[config.mk]
export PLATFORM = ihp-sg13g2
export DESIGN_NAME = pipe_status_unit
export DESIGN_NICKNAME = d
export VERILOG_FILES = /design/src/rtl/pipe_status_unit.sv
export SDC_FILE = /design/constraint.sdc
export NUM_CORES = 1
export LEC_CHECK = 0
export BUFFER_PORTS_ARGS = -buffer_cell sg13g2_buf_4
export CAP_MARGIN = 25
export CORE_MARGIN = 25
export CORE_UTILIZATION = 32
export CTS_BUF_LIST = sg13g2_buf_4
export DETAILED_ROUTE_END_ITERATION = 8
export PLACE_DENSITY = 0.53
export SLEW_MARGIN = 20
export SYNTH_ARGS = -nofsm -noshare
export SYNTH_HDL_FRONTEND = slang
export SYNTH_SLANG_ARGS = --single-unit
[constraint.sdc]
create_clock -name clk -period 2.1 [get_ports clk]
set_clock_uncertainty 0.05 [all_clocks]
set_input_delay 0.21 -clock clk [delete_from_list [all_inputs] [get_ports clk]]
set_output_delay 0.21 -clock clk [all_outputs]
set_load 0.02 [all_outputs]
[src/rtl/pipe_status_unit.sv]
// Y86 pipeline status/exception controller: registered status code, first-fault capture,
// RUN/DRAIN/STOPPED sequencing with restart and a saturating fault counter.
module pipe_status_unit #(
  parameter int unsigned ICODE_W      = 4,
  parameter int unsigned HALT_ICODE   = 0,
  parameter int unsigned PC_W         = 64,
  parameter int unsigned DRAIN_CYCLES = 4,
  parameter int unsigned CNT_W        = 8
) (
  input  logic               clk,
  input  logic               rst,
  input  logic               valid,
  input  logic [ICODE_W-1:0] icode,
  input  logic [PC_W-1:0]    pc,
  input  logic               memory_error,
  input  logic               instr_valid,
  input  logic               halt,
  input  logic               clear,
  output logic [2:0]         stat,
  output logic               running,
  output logic               stopped,
  output logic               commit_en,
  output logic [7:0]         drain_left,
  output logic [PC_W-1:0]    fault_pc,
  output logic [CNT_W-1:0]   exc_count
);

  localparam logic [2:0] STAT_AOK = 3'd1;
  localparam logic [2:0] STAT_HLT = 3'd2;
  localparam logic [2:0] STAT_ADR = 3'd3;
  localparam logic [2:0] STAT_INS = 3'd4;

  typedef enum logic [1:0] {ST_RUN = 2'd0, ST_DRAIN = 2'd1, ST_STOPPED = 2'd2} state_t;

  state_t           state_q;
  logic [2:0]       stat_q;
  logic             running_q;
  logic             stopped_q;
  logic [7:0]       drain_left_q;
  logic [PC_W-1:0]  fault_pc_q;
  logic [CNT_W-1:0] exc_count_q;

  logic             fault;
  logic [2:0]       cause;
  logic [CNT_W-1:0] exc_count_d;

  always_comb begin
    fault = valid && (memory_error || !instr_valid || halt || (icode == ICODE_W'(HALT_ICODE)));
    if (memory_error) begin
      cause = STAT_ADR;
    end else if (!instr_valid) begin
      cause = STAT_INS;
    end else begin
      cause = STAT_HLT;
    end
    exc_count_d = (&exc_count_q) ? exc_count_q : exc_count_q + CNT_W'(1);
  end

  // DRAIN only counts down; causes and clear are not sampled there, so the first fault wins.
  always_ff @(posedge clk or posedge rst) begin
    if (rst) begin
      state_q      <= ST_RUN;
      stat_q       <= STAT_AOK;
      running_q    <= 1'b1;
      stopped_q    <= 1'b0;
      drain_left_q <= 8'd0;
      fault_pc_q   <= '0;
      exc_count_q  <= '0;
    end else begin
      case (state_q)
        ST_RUN: begin
          if (fault) begin
            stat_q      <= cause;
            fault_pc_q  <= pc;
            exc_count_q <= exc_count_d;
            running_q   <= 1'b0;
            if (DRAIN_CYCLES == 0) begin
              state_q      <= ST_STOPPED;
              stopped_q    <= 1'b1;
              drain_left_q <= 8'd0;
            end else begin
              state_q      <= ST_DRAIN;
              drain_left_q <= 8'(DRAIN_CYCLES);
            end
          end
        end
        ST_DRAIN: begin
          if (drain_left_q <= 8'd1) begin
            state_q      <= ST_STOPPED;
            stopped_q    <= 1'b1;
            drain_left_q <= 8'd0;
          end else begin
            drain_left_q <= drain_left_q - 8'd1;
          end
        end
        ST_STOPPED: begin
          if (clear) begin
            state_q   <= ST_RUN;
            stat_q    <= STAT_AOK;
            running_q <= 1'b1;
            stopped_q <= 1'b0;
          end
        end
        default: begin
          state_q      <= ST_RUN;
          stat_q       <= STAT_AOK;
          running_q    <= 1'b1;
          stopped_q    <= 1'b0;
          drain_left_q <= 8'd0;
        end
      endcase
    end
  end

  // Only combinational output: a halting instruction still commits, ADR/INS ones do not.
  assign commit_en  = running_q && !(valid && (memory_error || !instr_valid));
  assign stat       = stat_q;
  assign running    = running_q;
  assign stopped    = stopped_q;
  assign drain_left = drain_left_q;
  assign fault_pc   = fault_pc_q;
  assign exc_count  = exc_count_q;

endmodule

=== Word level (Yosys, flattened, before mapping) ===
Cells that the tools add are included.

* Add/sub/neg operators: 2
* $lt $le $gt $ge: 1
* Equal/unequal tests: 5
* Muxes and demuxes: 18
* Bitwise operators: 4
* Reductions and logical operators: 17

{| class="wikitable"
|+ Operators with widths
! cell !! number
|-
| case mux 8 bit (3 select lines) || 1
|-
| 2-to-1 mux 8 bit || 2
|-
| 2-to-1 mux 3 bit || 4
|-
| AND reduction 3 bit || 4
|-
| case mux 3 bit (3 select lines) || 1
|-
| adder 8 x 1 -> 8 bit, second input constant || 1
|-
| <= comparator 8 x 1 -> 1 bit, second input constant || 1
|-
| AND reduction 8 bit || 1
|-
| subtractor 8 x 1 -> 8 bit, second input constant || 1
|-
| 2-to-1 mux 2 bit || 3
|-
| != test 2 bit, second input constant || 3
|-
| case mux 1 bit (3 select lines) || 2
|-
| case mux 2 bit (3 select lines) || 1
|-
| logical NOT 4 bit || 1
|-
| 2-to-1 mux 1 bit || 4
|-
| NOT 1 bit || 4
|-
| AND reduction 2 bit || 2
|-
| logical AND 1 bit || 3
|-
| logical OR 1 bit || 3
|-
| == test 2 x 1 -> 1 bit, second input constant || 1
|-
| == test 2 bit, second input constant || 1
|-
| logical NOT 1 bit || 2
|-
| logical NOT 2 bit || 1
|}

* Flip-flop bits (word level): 87
* Output and inout bits: 86
* Word-level logic and storage cells: 54

=== Longest topological paths before layout ===
Gate-level depths: netlist of the first run.

* Word-level depth: 7
* Mapped depth: 7
* Mapped depth without buffers: 5

=== Worst setup path before layout of the first run ===
No wires, ideal clock.

* Path type: register to register
* Start: register exc_count_q[1] (netlist: exc_count[1])
* End: register exc_count_q[0] (netlist: exc_count[0])
* Setup time: 0.127 ns
* Arrival time: 0.983 ns
* Path slack: 0.940 ns
* Stages on the path, launching flop included: 6
* Path through: dfrbpq_1 -> and4_1 -> and2_2 -> nand4_1 -> and2_1 -> xor2_1

* Cells in the longest elaborated chain, start to end: 3

{| class="wikitable"
|+ Ends and longest elaborated chain
! item !! RTL line !! RTL
|-
| start, declared || 41 || <nowiki>logic [CNT_W-1:0] exc_count_q;</nowiki>
|-
| start signal, assigned || 75 || <nowiki>exc_count_q <= exc_count_d;</nowiki>
|-
| AND reduction 8 bit || 56 || <nowiki>exc_count_d = (&exc_count_q) ? exc_count_q : exc_count_q + CNT_W'(1);</nowiki>
|-
| NOT 1 bit (no line) || -- ||
|-
| AND reduction 3 bit (no line) || -- ||
|}

Every way passes these cells.
A chain may end at the register's enable or synchronous reset.

=== Worst setup path in the final report of the first run ===
* Start: register state_q[1]
* End: register fault_pc_q[1] (netlist: fault_pc[1])

* Cells in the longest elaborated chain, start to end: 2

{| class="wikitable"
|+ Ends and longest elaborated chain
! item !! RTL line !! RTL
|-
| start, declared || 35 || <nowiki>state_t state_q;</nowiki>
|-
| start signal, assigned || 62 || <nowiki>state_q <= ST_RUN;</nowiki>
|-
| start signal, assigned || 78 || <nowiki>state_q <= ST_STOPPED;</nowiki>
|-
| start signal, assigned || 82 || <nowiki>state_q <= ST_DRAIN;</nowiki>
|-
| logical NOT 2 bit || 70 || <nowiki>case (state_q)</nowiki>
|-
| AND reduction 2 bit (no line) || -- ||
|-
| end signal, assigned || 74 || <nowiki>fault_pc_q <= pc;</nowiki>
|-
| end, declared || 40 || <nowiki>logic [PC_W-1:0] fault_pc_q;</nowiki>
|}

Every way passes these cells.

==> metrics.txt, run 1 <==
number of synthesized register bits=slightly below 90; initial antenna violation count=0; fmax=between 700 and 800 MHz; Critical Path Start Type=flip-flop; post-synthesis area per instance=about 26 um^2; setup tns final=0 ns; Die ar.=approximately 0.037 mm^2; Wirelength per Cell=roughly 34 um; crit path time final=about 1.4 ns; CORE AREA=0.0199 mm^2; Hold Buf Count CTS=0; Critical Path Max Stage Delay=~0.28 ns; ANT nets after route=0; Detailed Route Iter0 Violations=155; Worst Setup End Kind=flip-flop; DR WL Metal4=107 um; Post-Syn Instances=about 250; pwr/cell area=748 mW/mm^2; area share of the largest cell type after synthesis=65.2%; starting density of the core=32.9%; Worst-Margin Slew=0.345 ns; final weighted congestion in routability-driven placement=0.553; number of gates resized after cts=0; Crit path max-delay family=simple AND/OR/NAND/NOR gates; die width=slightly below 200 um; WS Path Type=flip-flop to flip-flop; routed wl Metal3=approximately 6.5 mm; ratio of cells with drive above 1 in the final layout=between 40% and 50%; global-route congestion overflow total=0; Worst Path Buf+Inv=2; failing checks=fanout limit; final instance area=approximately 0.0092 mm^2; GRT Util Overall=around 5.6%; outcome=finished, violations left; final WL=about 15 mm; row count=37; buffer levels on the longest clock path=2; Hold Fails Final Rpt=0; cell taking the most area after synthesis=dfrbpq_1; DR vias/cell=about 5.5; routed via count=2527; Inserted Diodes=0; Root Buffer Master=buf_4; CTS tree=built; critical path arrival=between 1 and 1.5 ns; # Taps=0; # setup viols final=0; CTS sink count=87; CTS buffer count=17; CTS clk-pin slew, worst paths=0.05 ns; VDD IR max=around 0.0081 V; WP data required=2.22 ns; drt drc=0; DP Area=just under 0.009 mm^2; slowest cell on the critical path=nor3_2; Post-CTS Setup Repair Bufs=0; htree depth=4; Ports=around 160; Seq/Total Area, Yosys=65.2%; top cells by count, synth=dfrbpq_1, mux2_1, o21ai_1; Main synth FF type=dfrbpq_1; fin nets=524; Buffers on Ports=160; Max Cap Viol=0; post-synth cell types=26; max-slew violations=0; RSZ-0062 raised after global routing=false; pin count of the biggest net entering global routing=17; relative slew slack=between 80% and 90%; Final HPWL DP=12.9 mm; Clock Latency Late Sink=0.28 ns; area of the mapped netlist=roughly 0.0065 mm^2; Metal2 Usage GRT=~14%; Metal4 GRT Util=0.109%; Metal2 WL=between 8 and 9 mm; Area Growth Syn to Fin=40.1%; fin crit share=roughly 65%; Hold Crit Class=input port to flip-flop; crit-path cells=nand2b_1, nor3_2, buf_4, buf_1, mux2_1; Area contributors post-synth=dfrbpq_1, mux2_1, buf_8, mux2_2, a21o_1; most common cell in the netlist=dfrbpq_1; 1st-pass router iterations=4; utilization after layout=between 40% and 50%; vias in the first global route=about 2800; Leakage=~0.74 uW; synth warn=1; Worst Path Max Fanout=8; syn_nets=between 300 and 400; gr busiest metal=Metal2; die height=193 um; pins over their fanout limit=1; global-route wire length before repair=about 22 mm; GRT Metal3 Usage=8.60%
==> report_power, final <==
group	internal [uW]	switching, uW
Clock	308	372
Sequential	3330	342
Combinational	1390	1110
Total	5030	1830
==> metal layers <==
| layer | share of wire [%] | vias to the layer above |
|---|---|---|
| Metal1 | - | 1364 |
| Metal2 | 57 | 1149 |
| Metal3 | 42 | 14 |
| Metal4 | 0.69 | 0 |
| Metal5 | 0 | - |
==> final cells by class <==
type / instances / area, um^2
clock buffer: 17 / 247
clock inverter: 9 / 49.0
fill: 1150 / 10700
inverter: 10 / 54.4
multi-input combinational: 145 / 2000
sequential: 87 / 4260
timing repair buffer: 188 / 2550
==> stage by stage <==
| step | std cells | setup WS, ns | hold WS, ns | total power [uW] |
|---|---|---|---|---|
| floorplan | 251 | 0.127 | 0.217 | 5030 |
| global placement | 430 | 0.536 | 0.230 | 6260 |
| detailed placement | 430 | 0.467 | 0.237 | 6270 |
| CTS | 456 | 0.653 | 0.0217 | 6960 |
| global route | 456 | 0.568 | 0.00767 | 7220 |
| finish | 456 | 0.728 | 0.0424 | 6860 |
==> flip-flops by register name, summed over array words and instances (netlist names) <==
signal,flops
exc_count,8
state_q,2
running,1
fault_pc,64
drain_left,8
stopped,1
stat,3
==> cells by family after synthesis <==
logic type,count (synthesis),synth area share (%)
buffers and inverters,19,4.16
AND/OR/NAND/NOR,45,6.63
multiplexers,66,18.5
flip-flops,87,65.2
AO/OA/AOI/OAI,30,4.66
XOR/XNOR,4,0.888
==> layout by cell type (no fill, tap or decap), types with 2 or more instances in the layout <==
cell / instances
dfrbpq_1: 87
inv_1: 19
nand2_1: 9
a21oi_1: 9
nand4_1: 3
nor3_1: 3
a21o_1: 9
nand2b_1: 3
o21ai_1: 12
xnor2_1: 3
nor3_2: 2
mux2_2: 6
buf_1: 22
buf_2: 4
buf_4: 179
nor2_1: 7
and3_1: 2
and2_1: 3
nand3_1: 8
mux2_1: 60
==> path summary, 6_finish.rpt <==
| check | to | cells past startpoint | slack [ns] | start |
|---|---|---|---|---|
| min | stat[0]$_DFFE_PP1P_ | 2 | 0.04 | memory_error |
| min reg2reg | stat[0]$_DFFE_PP1P_ | 2 | 0.25 | stat[0]$_DFFE_PP1P_ |
| max | fault_pc[1]$_DFFE_PP0P_ | 5 | 0.73 | state_q[1]$_DFFE_PP0P_ |
| min in group asynchronous | fault_pc[50]$_DFFE_PP0P_ | 3 | 0.31 | rst |
| max reg2reg | fault_pc[1]$_DFFE_PP0P_ | 5 | 0.73 | state_q[1]$_DFFE_PP0P_ |
| max in group asynchronous | fault_pc[55]$_DFFE_PP0P_ | 4 | 1.34 | rst |
==> worst register-to-register path: stages (launching register included) <==
cell and delay [ns]:
dfrbpq_1 0.22, nand2b_1 0.14, nor3_2 0.28, buf_4 0.22, buf_1 0.16, mux2_1 0.20
Power figures use the tool's default switching activity.
==> run 2, diff against run 1 <==
--- a/config.mk
+++ b/config.mk
@@ -11,7 +11,7 @@
 export CORE_UTILIZATION = 32
 export CTS_BUF_LIST = sg13g2_buf_4
 export DETAILED_ROUTE_END_ITERATION = 8
-export PLACE_DENSITY = 0.53
+export PLACE_DENSITY = 0.55
 export SLEW_MARGIN = 20
 export SYNTH_ARGS = -nofsm -noshare
 export SYNTH_HDL_FRONTEND = slang
==> constraint.sdc (replaced) <==
create_clock -name clk -period 1.2 [get_ports clk]
set_clock_uncertainty 0.05 [all_clocks]
set_input_delay 0.12 -clock clk [delete_from_list [all_inputs] [get_ports clk]]
set_output_delay 0.12 -clock clk [all_outputs]
set_load 0.02 [all_outputs]
==> metrics.txt, run 2 (synthesized netlist as in run 1, its figures left out) <==
outcome=finished, violations left; failing checks=fanout limit; die width=193 um (unchanged); Max Cap Viol=0 (unchanged); pin count of the biggest net entering global routing=17 (unchanged); final weighted congestion in routability-driven placement=0.574 (+3.8%); setup tns final=0 ns (unchanged); Setup WS post-layout=0.123 ns (-0.605 ns); fin crit share=89.8% (+24 points); global-route congestion overflow total=0 (unchanged); starting density of the core=32.9% (unchanged); DR vias/cell=5.14 (-7.2%); WS Path Type=flip-flop to flip-flop; # Taps=0 (unchanged); GRT Metal3 Usage=9.57% (+0.98 points); CTS sink count=87 (unchanged); Worst-Margin Slew=0.240 ns (-0.104 ns); Hold Fails Final Rpt=0 (unchanged); row count=37 (unchanged); CTS tree=built; Hold Crit Class=input port to flip-flop; max reg flops=64 (unchanged); Final HPWL DP=12.6 mm (-1.9%); final WL=16.2 mm (+5.1%); Inserted Diodes=0 (unchanged); routed via count=2797 (+11%); Wirelength per Cell=29.8 um (-12%); initial antenna violation count=0 (unchanged); gr busiest metal=Metal2; pwr/cell area=1170 mW/mm^2 (+56%); Area Growth Syn to Fin=63.5%; ANT nets after route=0 (unchanged); Worst Path Max Fanout=7 (-1); WHS Endpoint=state_q[0]$_DFFE_PP0P_; 1st-pass router iterations=4 (unchanged); Buffers on Ports=160 (unchanged); Ports=161 (unchanged); Clock Latency Late Sink=0.29 ns (about the same); commonest non-fill, non-tap cell in the layout=buf_4; r2r startpoint=state_q[1]$_DFFE_PP0P_; Root Buffer Master=buf_4; VDD IR max=0.0143 V (+77%); critical path arrival=1.20 ns (-0.29 ns); reg-to-reg endpoint=exc_count[3]$_DFFE_PP0P_; RSZ-0062 raised after global routing=false; max-slew violations=0 (unchanged); die height=193 um (unchanged); Hold Startpoint=valid; Metal4 GRT Util=0% (-0.11 points); fin nets=612 (+17%); Worst R2R Path Depth=6 (+1); Non-Filler Instances=544 (+19%); Metal2 Usage GRT=14.9% (+0.46 points); reg-to-reg setup timing slack=0.12 ns (-0.61 ns); ratio of cells with drive above 1 in the final layout=38.1% (-4.5 points); CTS clk-pin slew, worst paths=0.05 ns (about the same); vias in the first global route=3235 (+14%); CTS buffer count=17 (unchanged); htree depth=4 (unchanged); Hold Crit Depth=5 (+3); fill count=1023 (-11%); buffer levels on the longest clock path=2 (unchanged); drt drc=0 (unchanged); Worst Setup End Kind=flip-flop; pins over their fanout limit=1 (unchanged); Leakage=0.689 uW (-7.1%); utilization after layout=53.8% (+7.7 points); WP data required=1.32 ns (-0.90 ns); CORE AREA=0.0199 mm^2 (unchanged); fmax=928 MHz (+27%); worst slack, placed=-0.0336 ns (-0.500 ns); Critical Path Start Type=flip-flop; Die ar.=0.0372 mm^2 (unchanged); Detailed Route Iter0 Violations=100 (-35%); GRT Util Overall=5.97% (+0.35 points); most frequent cells in the layout=buf_4, dfrbpq_1, dlygate4sd3_1, mux2_1, buf_1; crit path time final=1.08 ns (-0.295 ns); placed instance count=447 (+4.0%); # setup viols final=0 (unchanged); global-route wire length before repair=24.0 mm (+7.8%); relative slew slack=90.4% (+4.2 points)
-- run 2: final cells by class --
type / count / area (um^2) / share of cell area [%]
Timing Repair Buffer: 276 / 4070 / 38.1
Clock inverter: 9 / 49.0 / 0.458
Clock buffer: 17 / 247 / 2.31
Inverter: 10 / 56.2 / 0.526
Sequential cell: 87 / 4260 / 39.9
Multi-Input combinational cell: 145 / 2000 / 18.8
-- run 2: power breakdown --
group	internal, uW	total (uW)	switching [uW]
sequential	5830	6370	540
clock	540	1200	657
combinational	2840	4950	2110
total	9200	12500	3310
-- run 2: how the worst max path moves through the flow --
stage,startpoint,endpoint,cells past startpoint,slack (ns)
after floorplan,exc_count[1]$_DFFE_PP0P_,exc_count[0]$_DFFE_PP0P_,5,0.04
after global placement,icode[2],exc_count[3]$_DFFE_PP0P_,8,-0.02
after detailed placement,icode[2],exc_count[3]$_DFFE_PP0P_,8,-0.03
final,state_q[1]$_DFFE_PP0P_,exc_count[3]$_DFFE_PP0P_,6,0.12
after global routing,drain_left[6]$_DFFE_PP0P_,drain_left[1]$_DFFE_PP0P_,6,0.007
after CTS,exc_count[3]$_DFFE_PP0P_,exc_count[0]$_DFFE_PP0P_,5,0.04
-- run 2: stage by stage --
| step | hold slack, ns | instance area (um^2) | total power, uW |
|---|---|---|---|
| 5_1_grt | 0.152 | 10700 | 13200 |
| 2_1_floorplan | 0.151 | 6540 | 8780 |
| 3_3_place_gp | 0.222 | 9230 | 11300 |
| 3_5_place_dp | 0.224 | 9230 | 11300 |
| 6_report | 0.137 | 10700 | 12500 |
| 4_1_cts | 0.00520 | 10600 | 12700 |
-- run 2: repair_timing --
action	CTS	global route
endpoints found under the hold margin	67	3
gates resized for setup	0	2
endpoints found under the setup margin	0	8
setup buffers	0	1
hold buffers	66	4
-- run 2: critical path, cell delays in order, from the launching register on --
cell and delay [ns]:
dfrbpq_1 0.18, nand2b_1 0.12, nor3_2 0.11, buf_4 0.14, buf_8 0.08, nand4_1 0.12
mux2_1 0.16
-- run 2: metal layers --
layer | vias up | wire [um]
Metal1 | 1534 | -
Metal4 | 0 | 74
Metal5 | - | 0
Metal3 | 11 | 7250
Metal2 | 1252 | 8890
==> run 3, diff against run 2 <==
--- a/config.mk
+++ b/config.mk
@@ -7,11 +7,14 @@
 export LEC_CHECK = 0
 export BUFFER_PORTS_ARGS = -buffer_cell sg13g2_buf_4
 export CAP_MARGIN = 25
+export CELL_PAD_IN_SITES_DETAIL_PLACEMENT = 1
+export CELL_PAD_IN_SITES_GLOBAL_PLACEMENT = 1
 export CORE_MARGIN = 25
 export CORE_UTILIZATION = 32
 export CTS_BUF_LIST = sg13g2_buf_4
+export CTS_CLUSTER_SIZE = 5
 export DETAILED_ROUTE_END_ITERATION = 8
-export PLACE_DENSITY = 0.55
+export PLACE_DENSITY = 0.66
 export SLEW_MARGIN = 20
 export SYNTH_ARGS = -nofsm -noshare
 export SYNTH_HDL_FRONTEND = slang
==> constraint.sdc (replaced) <==
create_clock -name clk -period 1.2 [get_ports clk]
set_clock_uncertainty 0.05 [all_clocks]
set_input_delay 0.24 -clock clk [delete_from_list [all_inputs] [get_ports clk]]
set_output_delay 0.24 -clock clk [all_outputs]
set_load 0.02 [all_outputs]
==> metrics.txt, run 3 (synthesized netlist as in run 1, its figures left out) <==
setup tns final=0 ns (unchanged); die height=193 um (unchanged); global-route wire length before repair=23.6 mm (-1.9%); Sw Pwr=3290 uW (-0.54%); row count=37 (unchanged); ratio of cells with drive above 1 in the final layout=44.3% (+6.2 points); Hold Crit Class=input port to flip-flop; # Taps=0 (unchanged); 1st-pass router iterations=4 (unchanged); Post-CTS Setup Repair Bufs=0 (unchanged); Metal2 Usage GRT=13.3% (-1.6 points); GRT Util Overall=5.97% (about the same); pin count of the biggest net entering global routing=17 (unchanged); CTS tree=built; Worst Path Max Fanout=8 (+1); starting density of the core=32.9% (unchanged); failing checks=fanout limit; pwr/cell area=1290 mW/mm^2 (+10%); Max Cap Viol=0 (unchanged); CTS clk-pin slew, worst paths=0.05 ns (about the same); gr busiest metal=Metal2; final WL=16.1 mm (-0.46%); # setup viols final=0 (unchanged); Ports=161 (unchanged); Buffers on Ports=160 (unchanged); final weighted congestion in routability-driven placement=0.574 (about the same); Area Growth Syn to Fin=46.1%; GRT Metal3 Usage=10.8% (+1.2 points); Switching Fraction=26.7% (+0.24 points); Leakage=0.692 uW (+0.46%); worst hold margin=0.0808 ns (-0.0561 ns); die width=193 um (unchanged); CORE AREA=0.0199 mm^2 (unchanged); Metal2 WL=7.89 mm (-11%); Detailed Route Iter0 Violations=88 (-12%); outcome=finished, violations left; Final HPWL DP=13.7 mm (+8.4%); utilization after layout=48.1% (-5.7 points); CTS sink count=87 (unchanged); reg-to-reg setup timing slack=0.10 ns (-0.02 ns); WP data required=1.33 ns (about the same); RSZ-0062 raised after global routing=true; max reg flops=64 (unchanged); Wirelength per Cell=33.6 um (+13%); Die ar.=0.0372 mm^2 (unchanged); Clock Latency Late Sink=0.29 ns (about the same); pins over their fanout limit=1 (unchanged); critical path arrival=1.23 ns (+0.03 ns); Comb power frac=38.8% (-0.8 points); ANT nets after route=0 (unchanged); routed via count=2621 (-6.3%); fill count=1235 (+21%); WS Path Type=flip-flop to flip-flop; fmax=910 MHz (-2.0%); fin crit share=91.6% (+1.8 points); Flop pwr share=51.6% (+0.7 points); CTS buffer count=17 (unchanged); Critical Path Max Stage Delay=0.21 ns (+0.03 ns); most frequent cells in the layout=buf_4, dfrbpq_1, mux2_1, buf_1, inv_1; Critical Path Start Type=flip-flop; relative slew slack=91.0% (+0.61 points); Design Power=12300 uW (-1.4%); VDD IR max=0.0118 V (-18%); final instance area=0.00955 mm^2 (-11%); Metal4 GRT Util=0% (unchanged); global-route congestion overflow total=0 (unchanged); DR vias/cell=5.45 (+6.0%); Worst-Margin Slew=0.225 ns (-0.0153 ns); vias in the first global route=3097 (-4.3%); DP Area=0.00925 mm^2 (+0.24%); initial antenna violation count=0 (unchanged); slowest cell on the critical path=dfrbpq_1; drt drc=0 (unchanged); Inserted Diodes=0 (unchanged); Root Buffer Master=buf_4; Clock Power Share=9.7% (about the same); Hold Fails Final Rpt=0 (unchanged); Worst Setup End Kind=flip-flop; routed wl Metal3=8.23 mm (+13%); Power Internal=9040 uW (-1.8%); commonest non-fill, non-tap cell in the layout=buf_4; crit path time final=1.10 ns (+0.0221 ns); max-slew violations=0 (unchanged); buffer levels on the longest clock path=2 (unchanged); fin nets=549 (-10%); htree depth=4 (unchanged); crit-path cells=nand2b_1, nor3_2, buf_2, buf_1, buf_8, mux2_2; DR WL Metal4=25 um (-66%)
## run 3: critical path: cells and delay by family (launching register included)
family                 cells  cell delay [ns]
buffers and inverters      3             0.33
DFF                        1             0.21
muxes                      1             0.17
and+or+nand+nor            2             0.21
## run 3: layer usage
metal   vias up  part of all wire [%]
Metal1     1418                     -
Metal2     1197                    49
Metal3        6                    51
Metal4        0                  0.15
Metal5        -                     0
## run 3: through the flow
step	cells	setup WS, ns
after global placement	455	-0.177
final	481	0.101
after CTS	481	0.0774
after detailed placement	455	-0.172
after floorplan	251	0.0229
after global routing	481	-0.0192
## run 3: power groups by stage
stage | Sequential, uW | Clock (uW) | Combinational (uW)
2_1_floorplan | 7050 | 0 | 1730
3_3_place_gp | 6410 | 0 | 4820
3_5_place_dp | 6430 | 0 | 4890
4_1_cts | 6380 | 1250 | 4900
5_1_grt | 6490 | 1360 | 5170
6_report | 6360 | 1190 | 4780
## run 3: worst paths after layout
check                                             from                  endpoint  cells past startpoint
max in group asynchronous                          rst    state_q[1]$_DFFE_PP0P_                      4
worst max-delay path            state_q[1]$_DFFE_PP0P_  fault_pc[48]$_DFFE_PP0P_                      6
worst max register to register  state_q[1]$_DFFE_PP0P_  fault_pc[48]$_DFFE_PP0P_                      6
worst min-delay path                             pc[0]   fault_pc[0]$_DFFE_PP0P_                      2
worst min register to register     stat[0]$_DFFE_PP1P_       stat[0]$_DFFE_PP1P_                      2
min in group asynchronous                          rst  exc_count[2]$_DFFE_PP0P_                      2
## run 3: final cells by class
type	instances	area (um^2)	area share, %
clock buffers	17	247	2.58
clock inverters	9	49.0	0.513
inverters	10	59.9	0.627
multi-input cells	145	2010	21.0
flip-flops and latches	87	4260	44.6
repair buffers	213	2930	30.6
## run 3: what timing repair did
item	CTS	global route
setup endpoints to repair	0	4
resized for setup	0	1
hold buffers	0	0
